File: config.mk
export PLATFORM = ihp-sg13g2
export DESIGN_NAME = ldl_round_mux
export DESIGN_NICKNAME = d
export VERILOG_FILES = /design/src/rtl/ldl_round_pkg.sv /design/src/rtl/ldl_skid2.sv /design/src/rtl/ldl_round_mux.sv
export SDC_FILE = /design/constraint.sdc
export NUM_CORES = 1
export LEC_CHECK = 0
export ABC_AREA = 1
export BUFFER_PORTS_ARGS = -buffer_cell sg13g2_buf_2
export CAP_MARGIN = 5
export CORE_ASPECT_RATIO = 0.9
export CORE_MARGIN = 22
export CORE_UTILIZATION = 42
export DETAILED_ROUTE_END_ITERATION = 8
export HOLD_SLACK_MARGIN = 0.05
export PLACE_DENSITY_LB_ADDON = 0.15
export REMOVE_ABC_BUFFERS = 1
export SYNTH_ARGS = -nofsm -noshare
export SYNTH_HDL_FRONTEND = slang
export SYNTH_SLANG_ARGS = --single-unit
File: constraint.sdc
create_clock -name clk -period 1.4 [get_ports clk]
set_clock_uncertainty 0.05 [all_clocks]
set_input_delay 0.21 -clock clk [delete_from_list [all_inputs] [get_ports clk]]
set_output_delay 0.21 -clock clk [all_outputs]
set_load 0.05 [all_outputs]
File: src/rtl/ldl_round_pkg.sv
// Shared types for the grant-driven round mux: skid-buffer entry layout and packet state.
package ldl_round_pkg;
  localparam int SKID_DEPTH = 2;
  localparam int RND_DATA_W = 32;
  localparam int RND_BIN_W  = 3;

  typedef enum logic {
    ST_IDLE,
    ST_BURST
  } pkt_state_t;

  typedef struct packed {
    logic [RND_DATA_W-1:0] data;
    logic [RND_BIN_W-1:0]  bin;
    logic                  first;
    logic                  last;
  } round_entry_t;
endpackage

File: src/rtl/ldl_skid2.sv
// Generic 2-entry registered skid buffer; head entry is a register so pop_data is glitch-free.
module ldl_skid2
  import ldl_round_pkg::*;
#(
  parameter type T = round_entry_t
) (
  input  logic clk,
  input  logic rst_n,
  input  logic push,
  input  T     push_data,
  output logic full,
  input  logic pop,
  output logic valid,
  output T     pop_data
);

  T           slot0;
  T           slot1;
  logic [1:0] count;
  logic       do_push;
  logic       do_pop;

  assign valid    = (count != 2'd0);
  assign full     = (count == 2'(SKID_DEPTH));
  assign do_push  = push & ~full;
  assign do_pop   = pop & valid;
  assign pop_data = slot0;

  // Push while full is blocked, so a simultaneous push/pop only occurs with one entry held.
  always_ff @(posedge clk) begin
    if (!rst_n) begin
      count <= 2'd0;
      slot0 <= '0;
      slot1 <= '0;
    end else begin
      case ({do_push, do_pop})
        2'b10: begin
          if (count == 2'd0) slot0 <= push_data;
          else               slot1 <= push_data;
          count <= count + 2'd1;
        end
        2'b01: begin
          slot0 <= slot1;
          count <= count - 2'd1;
        end
        2'b11: slot0 <= push_data;
        default: ;
      endcase
    end
  end

endmodule

File: src/rtl/ldl_round_mux.sv
// Grant-driven data mux feeding a 2-entry skid buffer. Define LDL_ROUND_MUX_PKT_EN to hold
// the grant for a whole packet; otherwise the grant is released every beat.
module ldl_round_mux
  import ldl_round_pkg::*;
#(
  parameter int BIN_WIDTH  = RND_BIN_W,
  parameter int REQ_WIDTH  = 1 << BIN_WIDTH,
  parameter int DATA_WIDTH = RND_DATA_W
) (
  input  logic                            clk,
  input  logic                            rst_n,
  input  logic                            grant_valid,
  input  logic [BIN_WIDTH-1:0]            grant_bin,
  output logic                            grant_ready,
  input  logic [REQ_WIDTH-1:0]            in_valid,
  input  logic [REQ_WIDTH*DATA_WIDTH-1:0] in_data,
  input  logic [REQ_WIDTH-1:0]            in_last,
  output logic [REQ_WIDTH-1:0]            in_ack,
  output logic                            out_valid,
  input  logic                            out_ready,
  output logic [DATA_WIDTH-1:0]           out_data,
  output logic [BIN_WIDTH-1:0]            out_bin,
  output logic                            out_first,
  output logic                            out_last
);

  logic                  full;
  logic                  take;
  logic                  sel_valid;
  logic                  sel_last;
  logic [DATA_WIDTH-1:0] sel_data;
  logic                  first;
  logic                  release_grant;
  round_entry_t          push_entry;
  round_entry_t          head;

  assign sel_valid = in_valid[grant_bin];
  assign sel_last  = in_last[grant_bin];
  assign sel_data  = in_data[grant_bin*DATA_WIDTH +: DATA_WIDTH];

  // Gating uses only the registered fill level, never out_ready.
  assign take        = grant_valid & sel_valid & ~full;
  assign in_ack      = take ? (REQ_WIDTH'(1) << grant_bin) : '0;
  assign grant_ready = take & release_grant;

`ifdef LDL_ROUND_MUX_PKT_EN
  pkt_state_t state;

  always_ff @(posedge clk) begin
    if (!rst_n) begin
      state <= ST_IDLE;
    end else if (take) begin
      state <= sel_last ? ST_IDLE : ST_BURST;
    end
  end

  assign first         = (state == ST_IDLE);
  assign release_grant = sel_last;
`else
  // Grants interleave channels beat by beat, so packet position is tracked per channel.
  logic [REQ_WIDTH-1:0] in_burst;

  always_ff @(posedge clk) begin
    if (!rst_n) begin
      in_burst <= '0;
    end else if (take) begin
      in_burst[grant_bin] <= ~sel_last;
    end
  end

  assign first         = ~in_burst[grant_bin];
  assign release_grant = 1'b1;
`endif

  always_comb begin
    push_entry       = '0;
    push_entry.data  = sel_data;
    push_entry.bin   = grant_bin;
    push_entry.first = first;
    push_entry.last  = sel_last;
  end

  ldl_skid2 #(
    .T(round_entry_t)
  ) u_skid (
    .clk      (clk),
    .rst_n    (rst_n),
    .push     (take),
    .push_data(push_entry),
    .full     (full),
    .pop      (out_ready),
    .valid    (out_valid),
    .pop_data (head)
  );

  assign out_data  = head.data;
  assign out_bin   = head.bin;
  assign out_first = head.first;
  assign out_last  = head.last;

endmodule

==> results by stage, run 1 <==
Run status:
- The flow ran to the end, but the final reports show violations.
- The checks that failed: max-fanout violations, negative setup slack.

Worst setup path:
- The count of buffer and inverter cells on the critical path is 5.
- The dominant cell type by count on the critical path is buf_8.
- The data required time of the critical path is 1.14 ns.
- The slowest stage of the critical path belongs to the cell nor3_2.
- Along the worst path, the maximum fanout reaches 7.
- The largest stage delay on the critical path is 0.13 ns.
- The critical path is of the in2out type.
- The worst endpoint data arrival time is 1.17 ns.
- The capturing element type of the critical path is an output port.
- Traced cell by cell, the critical path runs through buf_16 > buf_8 > nand3_1 > a21oi_2 > nor2_2 > nand2_2 > nand3_1 > buf_8 > buf_16 > nor3_2 > buf_8.
- The critical path launch point type is an input port.
- The kind of cell with the highest combined delay along the critical path is buffers and inverters.

Floorplan:
- Measured along the x axis, the die boundary spans 216 µm.
- The effective utilization at floorplan is 43.2%.
- The floorplan step defined a die boundary enclosing 0.0431 mm².
- In this run the standard cell core region covers 0.0260 mm².
- The floorplan row count is 40.
- The number of well-tap cells placed is 0.
- Pin placement for this block handled 326 I/O pins.
- The die is 199 µm tall.

Clock tree:
- Buffers inserted to repair hold after CTS numbered 0.
- The TritonCTS clock tree is built.
- Clock-pin slew was measured on the worst setup and hold paths at 0.03 ns.
- CTS saw 84 sinks.
- The H-tree was split into 4 levels.
- The maximum buffer depth of the clock tree is 2.
- The number of buffers created by CTS is 17.
- The worst-skew pair later-pin latency is 0.30 ns.
- The root cell of the clock tree is buf_8.

Yosys:
- The post-synthesis cell type with the largest combined area is dfrbpq_1.
- The synthesized design contains 84 register bits.
- In the synthesized netlist the dominant register cell turns out to be dfrbpq_1.
- The area share of the leading cell type in the synthesized netlist is 36.7%.
- The mean instance size in the synthesized netlist is 12.7 µm².
- For this run, the number of Yosys warnings is 1.
- The cell with the most instances after synthesis is nand2_1.
- Sequential cells were found to cover 36.7% of the synthesized design area.
- In this run the cell area of the synthesized design comes to 0.0112 mm².
- By count the netlist is led by 136 x nand2_1, 120 x o21ai_1, 93 x a22oi_1.
- In the post-synthesis netlist, the biggest area contributors are dfrbpq_1 37%, o21ai_1 9.7%, a22oi_1 9.0%.
- The netlist uses 26 different library cells.
- Synthesis produced a netlist whose cell count is 884.

Finish:
- In the final design database the tool counted 1724 nets.
- Across the whole layout, storage elements account for 0.00412 mm².
- The layout cell share with drive strength beyond 1 is 32.0%.
- Summing all multi-input logic gate instances after layout gives 0.00600 mm².
- Counting the fill cells in the layout gives 1403.
- The layout-stage area growth over the synthesis result is 55.8%.
- The repair_antennas step left the layout with diodes totalling 0.
- The final standard cell count with taps included and fillers excluded is 1455.

Route:
- In this run the remaining antenna-violating nets after routing total 0.
- After detailed routing, the total wire length is 39.7 mm.
- Dividing the detail-routed wire length by the instance count gives 27.3 µm.
- After the first detailed-routing iteration, the DRC count stood at 357.
- For this run, design rule violations remaining after detail routing come to 0.
- The routed layout has 8043 vias.
- Before antenna repair, the detailed router went through 4 iterations.
- Dividing the detail-routed via count by the number of cells gives 5.53.

Min path:
- The min-delay analysis places its worst path in the category in2reg.

Timing:
- The max-fanout violation count is 1.
- The maximum operating frequency is 697 MHz.
- The number of pins with negative max-slew slack in the final report is 0.
- The clock period minus final worst setup slack is 1.43 ns.
- The final sum of negative setup slack is -0.162 ns.
- Setup violations remaining at the end of the flow were counted as 8.
- Setup repair after global routing could not meet its margin everywhere.
- The actual transition at the worst max-transition pin is 0.244 ns.
- Setup slack on the critical path of the routed design comes to -0.0339 ns.
- The worst path uses 102% of the clock period.
- The worst slew margin relative to its limit is 90.3%.
- The number of failing hold endpoints at the final stage came to 0.

Job:
- Across the run, the number of max-cap violations was 0.

Global routing:
- The wire length of the first global-routing pass is 58.0 mm.
- Global routing used 12.0% of the available tracks.
- The number of antenna violations at the first check in global routing is 0.
- The pin count of the biggest net entering global routing is 17.
- The via count of the first global-routing pass is 8116.
- The remaining global-route overflow is 0.

Place:
- After legalization and detailed placement, the total HPWL measured 33.2 mm.
- The placed instance count is 1418.
- Input and output buffers added on the ports amount to 325.
- The congestion estimate from routability-driven global placement came to 0.633.

Power and ir drop:
- The power per standard cell area is 468 mW/mm².
- The worst supply voltage drop on vdd is 0.00783 V.
- In this run the static leakage power is 654 nW.
[cells by family after synthesis]
group                  share of synthesized area (%)
and+or+nand+nor                                 27.4
AOI/OAI and AO/OA                               25.8
buffers and inverters                           10.1
DFF                                             36.7
other                                         0.0647
[cell type report]
| type | instances | share of cell area, % |
|---|---|---|
| Timing Repair Buffer | 540 | 31.9 |
| Clock inverter | 12 | 0.373 |
| Multi-Input combinational cell | 658 | 34.3 |
| Tie cell | 84 | 3.49 |
| Sequential cell | 84 | 23.5 |
| Inverter | 60 | 2.06 |
| Clock buffer | 17 | 4.28 |
[where the power goes]
| part | internal, W | total (W) | switching (W) |
|---|---|---|---|
| clock | 0.00173 | 0.00254 | 0.000810 |
| combinational | 0.000893 | 0.00202 | 0.00112 |
| sequential | 0.00355 | 0.00363 | 0.0000774 |
| total | 0.00618 | 0.00819 | 0.00201 |
[worst paths after layout]
| path | from | end | slack, ns | cells past startpoint |
|---|---|---|---|---|
| max | grant_bin[1] | in_ack[5] | -0.03 | 11 |
| min | rst_n | u_skid.pop_data[25] | 0.13 | 3 |
| max reg2reg | u_skid.count[1] | u_skid.pop_data[31] | 0.07 | 10 |
| min reg2reg | u_skid.slot1[23] | u_skid.slot1[23] | 0.24 | 2 |
[worst min-delay path: stages]
cell,delay (ns)
buf_2,0.12
o21ai_1,0.07
nor2_1,0.04
[per-stage QoR]
stage	power (W)	worst slack [ns]	hold WS [ns]	instance area (µm²)	utilization (%)
after global routing	0.00851	-0.101	0.115	17500	67.3
after detailed placement	0.00559	-0.185	0.229	16200	62.3
after CTS	0.00819	-0.0408	0.101	17300	66.7
after global placement	0.00557	-0.172	0.227	16200	62.3
final	0.00819	-0.0339	0.126	17500	67.3
after floorplan	0.00458	-2.45	0.215	11000	-
[what timing repair did]
| action | 4_1_cts | 5_1_grt |
|---|---|---|
| gates resized for setup | 37 | 23 |
| pin swaps | 10 | 12 |
| gates cloned | 0 | 0 |
| setup buffers | 6 | 2 |
| setup endpoints to repair | 9 | 56 |
[flip-flops by register name (all words and copies together) (netlist names)]
name,flops
u_skid.slot1,37
u_skid.pop_data,37
u_skid.count,2
in_burst,8
[cells in the final DEF, fill, tap and decap left out, drive strengths merged]
cell type / netlist / routed
buf: 81 / 557
nand2: 143 / 143
o21ai: 120 / 120
a22oi: 93 / 93
a21oi: 86 / 86
tiehi: 1 / 84
dfrbpq: 84 / 84
inv: 60 / 72
nor2: 66 / 66
nand3: 33 / 33
nand2b: 30 / 30
nor2b: 30 / 30
nand3b: 19 / 19
nand4: 15 / 15
nor3: 11 / 11
nor4: 10 / 10
and4: 1 / 1
a21o: 1 / 1
[routing by layer]
metal / track usage (%) / routed length, µm
Metal5: 0 / 0
Metal4: 0 / 1580
Metal3: 20.0 / 18100
Metal2: 29.0 / 20100
(Power assumes the default switching activity.)
==> inputs of run 2 (changes only) <==
- PLACE_DENSITY_LB_ADDON: 0.15 -> 0.3
==> results by stage, run 2 (same netlist as run 1, synthesis figures left out) <==
Finish:
- Leaving out fill and tap cells, the most frequent cells in the layout are 338 x buf_2, 135 x buf_1, 133 x nand2_1, 120 x o21ai_1, 93 x a22oi_1.
- The layout has 1406 filler cells.
- The post-route netlist has 31.3% of its cells at a drive strength greater than 1.
- The net count of the finished layout is 1725.
- The library cell used most frequently in the layout, excluding fill and tap cells, is buf_2.
- The post-route core utilization is 67.2%.
- The layout-stage area growth over the synthesis result is 55.5%.
- The final antenna diode count is 0.

Route:
- The remaining number of nets flagged by the antenna check after routing is 0.
- The first detailed-routing pass took 4 iterations.
- In the detailed route, the total length drawn on Metal3 is 17.9 mm.
- The number of DRC markers after the initial detailed-route iteration is 467.
- The total wire length after detailed routing is 39.6 mm.
- In the routed layout, each cell is associated on average with a via count of 5.47.
- The detailed router put a total of 20.3 mm of wire on Metal2.
- The via count is 7960.
- The routed design uses 1.41 mm of Metal4 wire.
- Dividing the detail-routed wire length by the instance count gives 27.2 µm.
- For this run, design rule violations remaining after detail routing come to 0.
- Routed signal wires occupy layers up through Metal4.

Clock tree:
- In this run the number of H-tree levels came out at 4.
- Clock-pin slew was measured on the worst setup and hold paths at 0.03 ns.
- The worst-skew pair later-pin latency is 0.30 ns.
- The number of buffers added to fix hold violations after cts is 0.
- TritonCTS built the clock tree.
- The clock passes through at most 2 buffers.
- The number of buffers created by CTS is 17.
- The root buffer cell chosen for the clock tree is buf_8.
- Clock tree synthesis found a total of 84 sinks.

Floorplan:
- During I/O placement, the number of pins put on the boundary was 326.
- The die height is 199 µm.
- The area inside the core boundary is 0.0260 mm².
- The floorplan row count is 40.
- The floorplan step defined a die boundary enclosing 0.0431 mm².
- The initial utilization of the core area, before any placement, comes to 43.2%.
- The width of the die is 216 µm.
- Tap insertion was completed with 0 tapcells.

Timing:
- The number of pins with negative max-slew slack in the final report is 0.
- The number of failing hold endpoints at the final stage came to 0.
- The clock period minus final worst setup slack is 1.50 ns.
- The post-route clock period utilization is 107%.
- The max-fanout violation count is 1.
- Static timing analysis puts the maximum clock frequency at 668 MHz.
- The final worst slack is -0.0968 ns.
- The actual transition at the worst max-transition pin is 0.262 ns.
- The worst slew margin relative to its limit is 89.6%.
- The total setup violations reported at the end of the flow is 9.
- Setup repair after global routing could not meet its margin everywhere.

Worst setup path:
- The capturing point of the worst reg2reg path is in_burst[3].
- The critical path is of the in2out type.
- For this run, the slowest stage of the critical path takes 0.13 ns.
- The biggest fanout along the worst timing path is 7.
- Tracing the worst setup path back leads to its startpoint at grant_bin[0].
- The cell family contributing the most delay on the critical path is buffers and inverters.
- The worst setup path is launched from an input port.
- The signal on the critical path passes through buf_8 > inv_8 > nand3_1 > a21oi_2 > nor2_2 > nand2_2 > nand3_1 > buf_8 > buf_16 > buf_1 > nor2_2 > buf_8.
- The critical path ends at in_ack[2].
- The count of buffer and inverter cells on the critical path is 6.
- In this run the critical register-to-register path is launched from u_skid.count[0].
- By instance count, the cell type seen most on the critical path is buf_8.
- STA classifies the critical path endpoint as an output port.
- The worst reg2reg path depth is 12.
- The worst endpoint data arrival time is 1.24 ns.
- The critical path crosses 12 cells after its start point.
- The register-to-register setup slack is 0.06 ns.
- The cell type of the slowest stage on the worst timing path is nand3_1.
- The data required time of the critical path is 1.14 ns.

Place:
- The placed wire-length estimate after detailed placement is 33.5 mm.
- The total of buffers placed on input and output ports is 325.
- The setup slack at placement is -0.418 ns.
- At the end of routability-driven placement, the weighted congestion stood at 0.638.

Power and ir drop:
- The analysis attributes to cell leakage a power of 652 nW.
- Power spread over the standard cell area amounts to 471 mW/mm².
- Across the VDD grid, the largest voltage drop is 0.0173 V.

Global routing:
- The via count of the first global-routing pass is 8094.
- The total routing resource utilization after global routing is 11.9%.
- The number of antenna violations at the first check in global routing was 0.
- The pin count of the biggest net entering global routing is 17.
- The remaining global-route overflow is 0.
- The wire length of the first global-routing pass is 57.4 mm.

Run status:
- The checks that failed: max-fanout violations, negative setup slack.
- The flow ran to the end, but the final reports show violations.

Min path:
- The worst min-delay path class is in2reg.

Job:
- The number of maximum-capacitance violations is 0.
[run 2: changes by cell type in the layout (fill, tap and decap cells not counted), sizes merged]
cell / before / now
buf: 557 / 558
[run 2: stage by stage]
step | setup TNS (ns) | std cells | cell area [µm²] | hold WS [ns] | total power [W]
finish | -0.687 | 1456 | 17500 | 0.0981 | 0.00822
global route | -1.35 | 1456 | 17500 | 0.0897 | 0.00852
CTS | -0.428 | 1449 | 17300 | 0.0843 | 0.00820
detailed placement | -15.05 | 1402 | 16100 | 0.229 | 0.00559
global placement | -9.73 | 1401 | 16100 | 0.227 | 0.00555
floorplan | -189.54 | 886 | 11000 | 0.215 | 0.00458
[run 2: worst min path at each step]
stage | start | endpoint | slack (ns) | depth (start not counted)
after CTS | rst_n | u_skid.pop_data[15] | 0.08 | 3
after detailed placement | u_skid.slot1[7] | u_skid.slot1[7] | 0.23 | 2
after floorplan | u_skid.slot1[12] | u_skid.slot1[12] | 0.21 | 2
after global routing | rst_n | u_skid.pop_data[15] | 0.09 | 3
final | rst_n | u_skid.slot1[19] | 0.1 | 3
after global placement | u_skid.slot1[13] | u_skid.slot1[13] | 0.23 | 2
[run 2: worst register-to-register path, stage by stage (launching register included)]
cell	delay, ns
dfrbpq_1	0.20
inv_1	0.06
nand2_1	0.05
nand3_1	0.14
buf_8	0.13
buf_16	0.08
buf_1	0.07
nor2_2	0.08
buf_1	0.08
buf_2	0.07
buf_2	0.07
o21ai_1	0.05
a21oi_1	0.08
[run 2: per-layer routing]
metal   GRT usage, %  up-vias
Metal5             0        -
Metal4         0.199        0
Metal3          19.4      228
Metal2          29.1     3550
Metal1             -     4182
[run 2: layout make-up]
type / instances / area, µm² / area share [%]
Clock buffer: 17 / 749 / 4.29
Multi-Input combinational cell: 658 / 6010 / 34.4
Timing Repair Buffer: 541 / 5560 / 31.9
Clock inverter: 12 / 65.3 / 0.374
Sequential cell: 84 / 4120 / 23.6
Tie cell: 84 / 610 / 3.49
Inverter: 60 / 352 / 2.02
[run 2: where the power goes]
part           switching, W  total (W)  internal [W]
sequential        0.0000792    0.00363       0.00355
combinational       0.00113    0.00204      0.000915
clock              0.000808    0.00254       0.00174
[run 2: timing repair]
item,4_1_cts,5_1_grt
pin swaps,8,13
setup buffers,18,15
gates resized for setup,40,20
endpoints found under the setup margin,20,84
==> inputs of run 3 (changes only) <==
- CORE_ASPECT_RATIO: 0.9 -> unset
==> results by stage, run 3 (same netlist as run 1, synthesis figures left out) <==
Run status:
- The flow ran to the end, but the final reports show violations.
- The final reports fail on max-fanout violations.

Global routing:
- The via count of the first global-routing pass came to 7929.
- The pin count of the biggest net entering global routing is 17.
- The wire length of the first global-routing pass is 56.7 mm.
- The number of antenna violations at the first check in global routing was 0.
- Global routing used 11.9% of the available tracks.
- The remaining global-route overflow is 0.

Clock tree:
- The clock reaches the later pin of the worst-skew pair after 0.30 ns.
- No sink is reached through more buffers than the 2 on the longest clock path.
- The number of buffers created by CTS is 17.
- TritonCTS built the clock tree.
- The clock net sink count is 84.
- After clock tree synthesis, the clock-pin slew on the worst setup and hold paths is 0.03 ns.
- The H-tree was split into 4 levels.
- For this design, the CTS-stage hold fixing added 0 buffers.
- Clock tree synthesis selected as its root buffer the cell buf_8.

Worst setup path:
- STA classifies the critical path startpoint as an input port.
- STA classifies the critical path endpoint as an output port.
- In this run the critical register-to-register path is captured at in_burst[1].
- The biggest fanout along the worst timing path is 8.
- The critical path goes through buf_16 > nor2_2 > nand2_1 > nand3_1 > nand2_2 > nand2_2 > nand3_1 > buf_4 > buf_8 > nor3_2 > buf_8.
- Counting cells, the worst reg-to-reg path comes to 13.
- The critical path in this run is classified as in2out.
- The start of the worst register-to-register path is u_skid.count[0].
- Data arrives at the worst endpoint at 1.13 ns.
- The cell type of the slowest stage on the worst timing path is nor3_2.
- For this run, the slowest stage of the critical path takes 0.13 ns.
- The register-to-register setup slack is 0.09 ns.
- The data required time of the critical path is 1.14 ns.

Route:
- The routed via count divided by cell count is 5.57.
- The uppermost metal layer occupied by signal nets is Metal5.
- The number of remaining DRC errors is 0.
- After detailed routing, the Metal4 layer carries 1.96 mm of wire.
- The first-pass iteration count of the detailed router is 4.
- The via count is 8214.
- The routed design has 39.8 mm of wire.
- After the first detailed-routing iteration, the DRC count stood at 433.
- In the detailed route, the total length drawn on Metal3 is 17.4 mm.
- The average wire per standard cell is 27.0 µm.
- Once detail routing completed, the nets flagged for antenna violations numbered 0.
- The detailed router put a total of 20.4 mm of wire on Metal2.

Timing:
- Setup repair after global routing could not meet its margin everywhere.
- The final critical path takes up 99.3% of the cycle.
- The final sum of negative setup slack is 0 ns.
- Subtracting the final worst setup slack from the clock period gives 1.39 ns.
- The total setup violations reported at the end of the flow is 0.
- For the pin with the worst max-slew slack, the measured transition is 0.264 ns.
- The max-fanout violation count is 1.
- The maximum operating frequency is 719 MHz.
- The number of pins with negative max-slew slack in the final report is 0.
- Headroom to the max-slew limit came out at 89.5%.
- The number of failing hold endpoints at the final stage is 0.
- The final worst slack is 0.00972 ns.

Floorplan:
- During I/O placement, the number of pins put on the boundary was 326.
- For this configuration, the core starts out at a cell density of 42.3%.
- The overall die area is 0.0431 mm².
- The die height is 208 µm.
- The floorplan has 43 rows.
- The floorplan step set the die width to 208 µm.
- The area inside the core boundary is 0.0265 mm².
- The number of well-tap cells placed is 0.

Finish:
- The layout cell share with drive strength beyond 1 is 30.8%.
- The post-layout net count is 1743.
- The layout-stage area growth over the synthesis result is 55.7%.
- The library cells used most frequently in the layout, excluding fill and tap cells, are 349 x buf_2, 154 x buf_1, 132 x nand2_1, 120 x o21ai_1, 93 x a22oi_1.
- Counting the fill cells in the layout gives 1427.
- Summing all non-filler instances in the final layout gives an area of 0.0175 mm².
- Leaving out fill and tap cells, the most frequent cell in the layout is buf_2.
- The final antenna diode count is 0.

Min path:
- The worst hold path startpoint is grant_bin[1].
- The min-delay analysis places its worst path in the category in2reg.
- The path with the worst hold slack has its endpoint at u_skid.slot1[3].
- The cell depth of the worst min-delay path is 4.

Power and ir drop:
- In this run the power density over the cells is 469 mW/mm².
- VDD sags by at most 0.0433 V.
- For this design the static power due to leakage is 687 nW.

Place:
- The placed instances occupy a cell area of 0.0162 mm².
- Once detailed placement completed, the half-perimeter wirelength came to 33.2 mm.
- The last weighted congestion value of the routability-driven placer is 0.631.
- The setup slack at placement is -0.295 ns.
- The total of buffers placed on input and output ports is 325.

Job:
- Across the run, the number of max-cap violations was 0.
## run 3: changes by cell type in the layout (fill, tap and decap cells not counted), sizes merged
cell / change
buf: +18
## run 3: area by class of cell
| cell class | count | area [µm²] | area share [%] |
|---|---|---|---|
| sequential | 84 | 4120 | 23.6 |
| multi-input combinational | 658 | 6010 | 34.4 |
| timing repair buffer | 559 | 5570 | 31.9 |
| clock inverter | 12 | 65.3 | 0.374 |
| inverter | 60 | 356 | 2.03 |
| clock buffer | 17 | 749 | 4.29 |
| tie | 84 | 610 | 3.49 |
## run 3: through the flow
stage	cells	util, %	total power (W)	hold WS [ns]
after floorplan	886	-	0.00458	0.215
after global placement	1427	61.0	0.00554	0.225
after detailed placement	1429	61.0	0.00558	0.231
after CTS	1467	64.9	0.00817	0.174
after global routing	1474	65.9	0.00848	0.181
final	1474	65.9	0.00819	0.180
## run 3: layer usage
layer | track usage (%) | vias to the layer above
Metal1 | - | 4220
Metal2 | 30.1 | 3696
Metal3 | 18.6 | 294
Metal4 | 0.188 | 4
Metal5 | 0 | -
## run 3: timing repair
item | in CTS | in global routing
pin swaps | 7 | 14
setup buffers | 9 | 7
setup endpoints to repair | 19 | 30
gates resized for setup | 27 | 24
## run 3: worst max-delay path: cells and delay by family
family        cells  cell delay, ns
simple gates      7            0.53
buf+inv           4            0.39
## run 3: power by group
group          switching, W  internal [W]
Combinational       0.00113      0.000875
Sequential        0.0000798       0.00355
Clock              0.000817       0.00174
Total               0.00202       0.00616
## run 3: worst max path at each step
stage                             from                   to  slack (ns)  depth (start not counted)
after floorplan           grant_bin[1]  u_skid.pop_data[12]       -2.45                         11
after global placement    grant_bin[1]          in_burst[0]       -0.18                         11
after detailed placement  grant_bin[1]     u_skid.slot1[18]       -0.29                         14
after CTS                 grant_bin[0]            in_ack[5]       -0.01                         11
after global routing      grant_bin[1]            in_ack[6]       -0.05                         11
final                     grant_bin[1]            in_ack[6]        0.01                         11
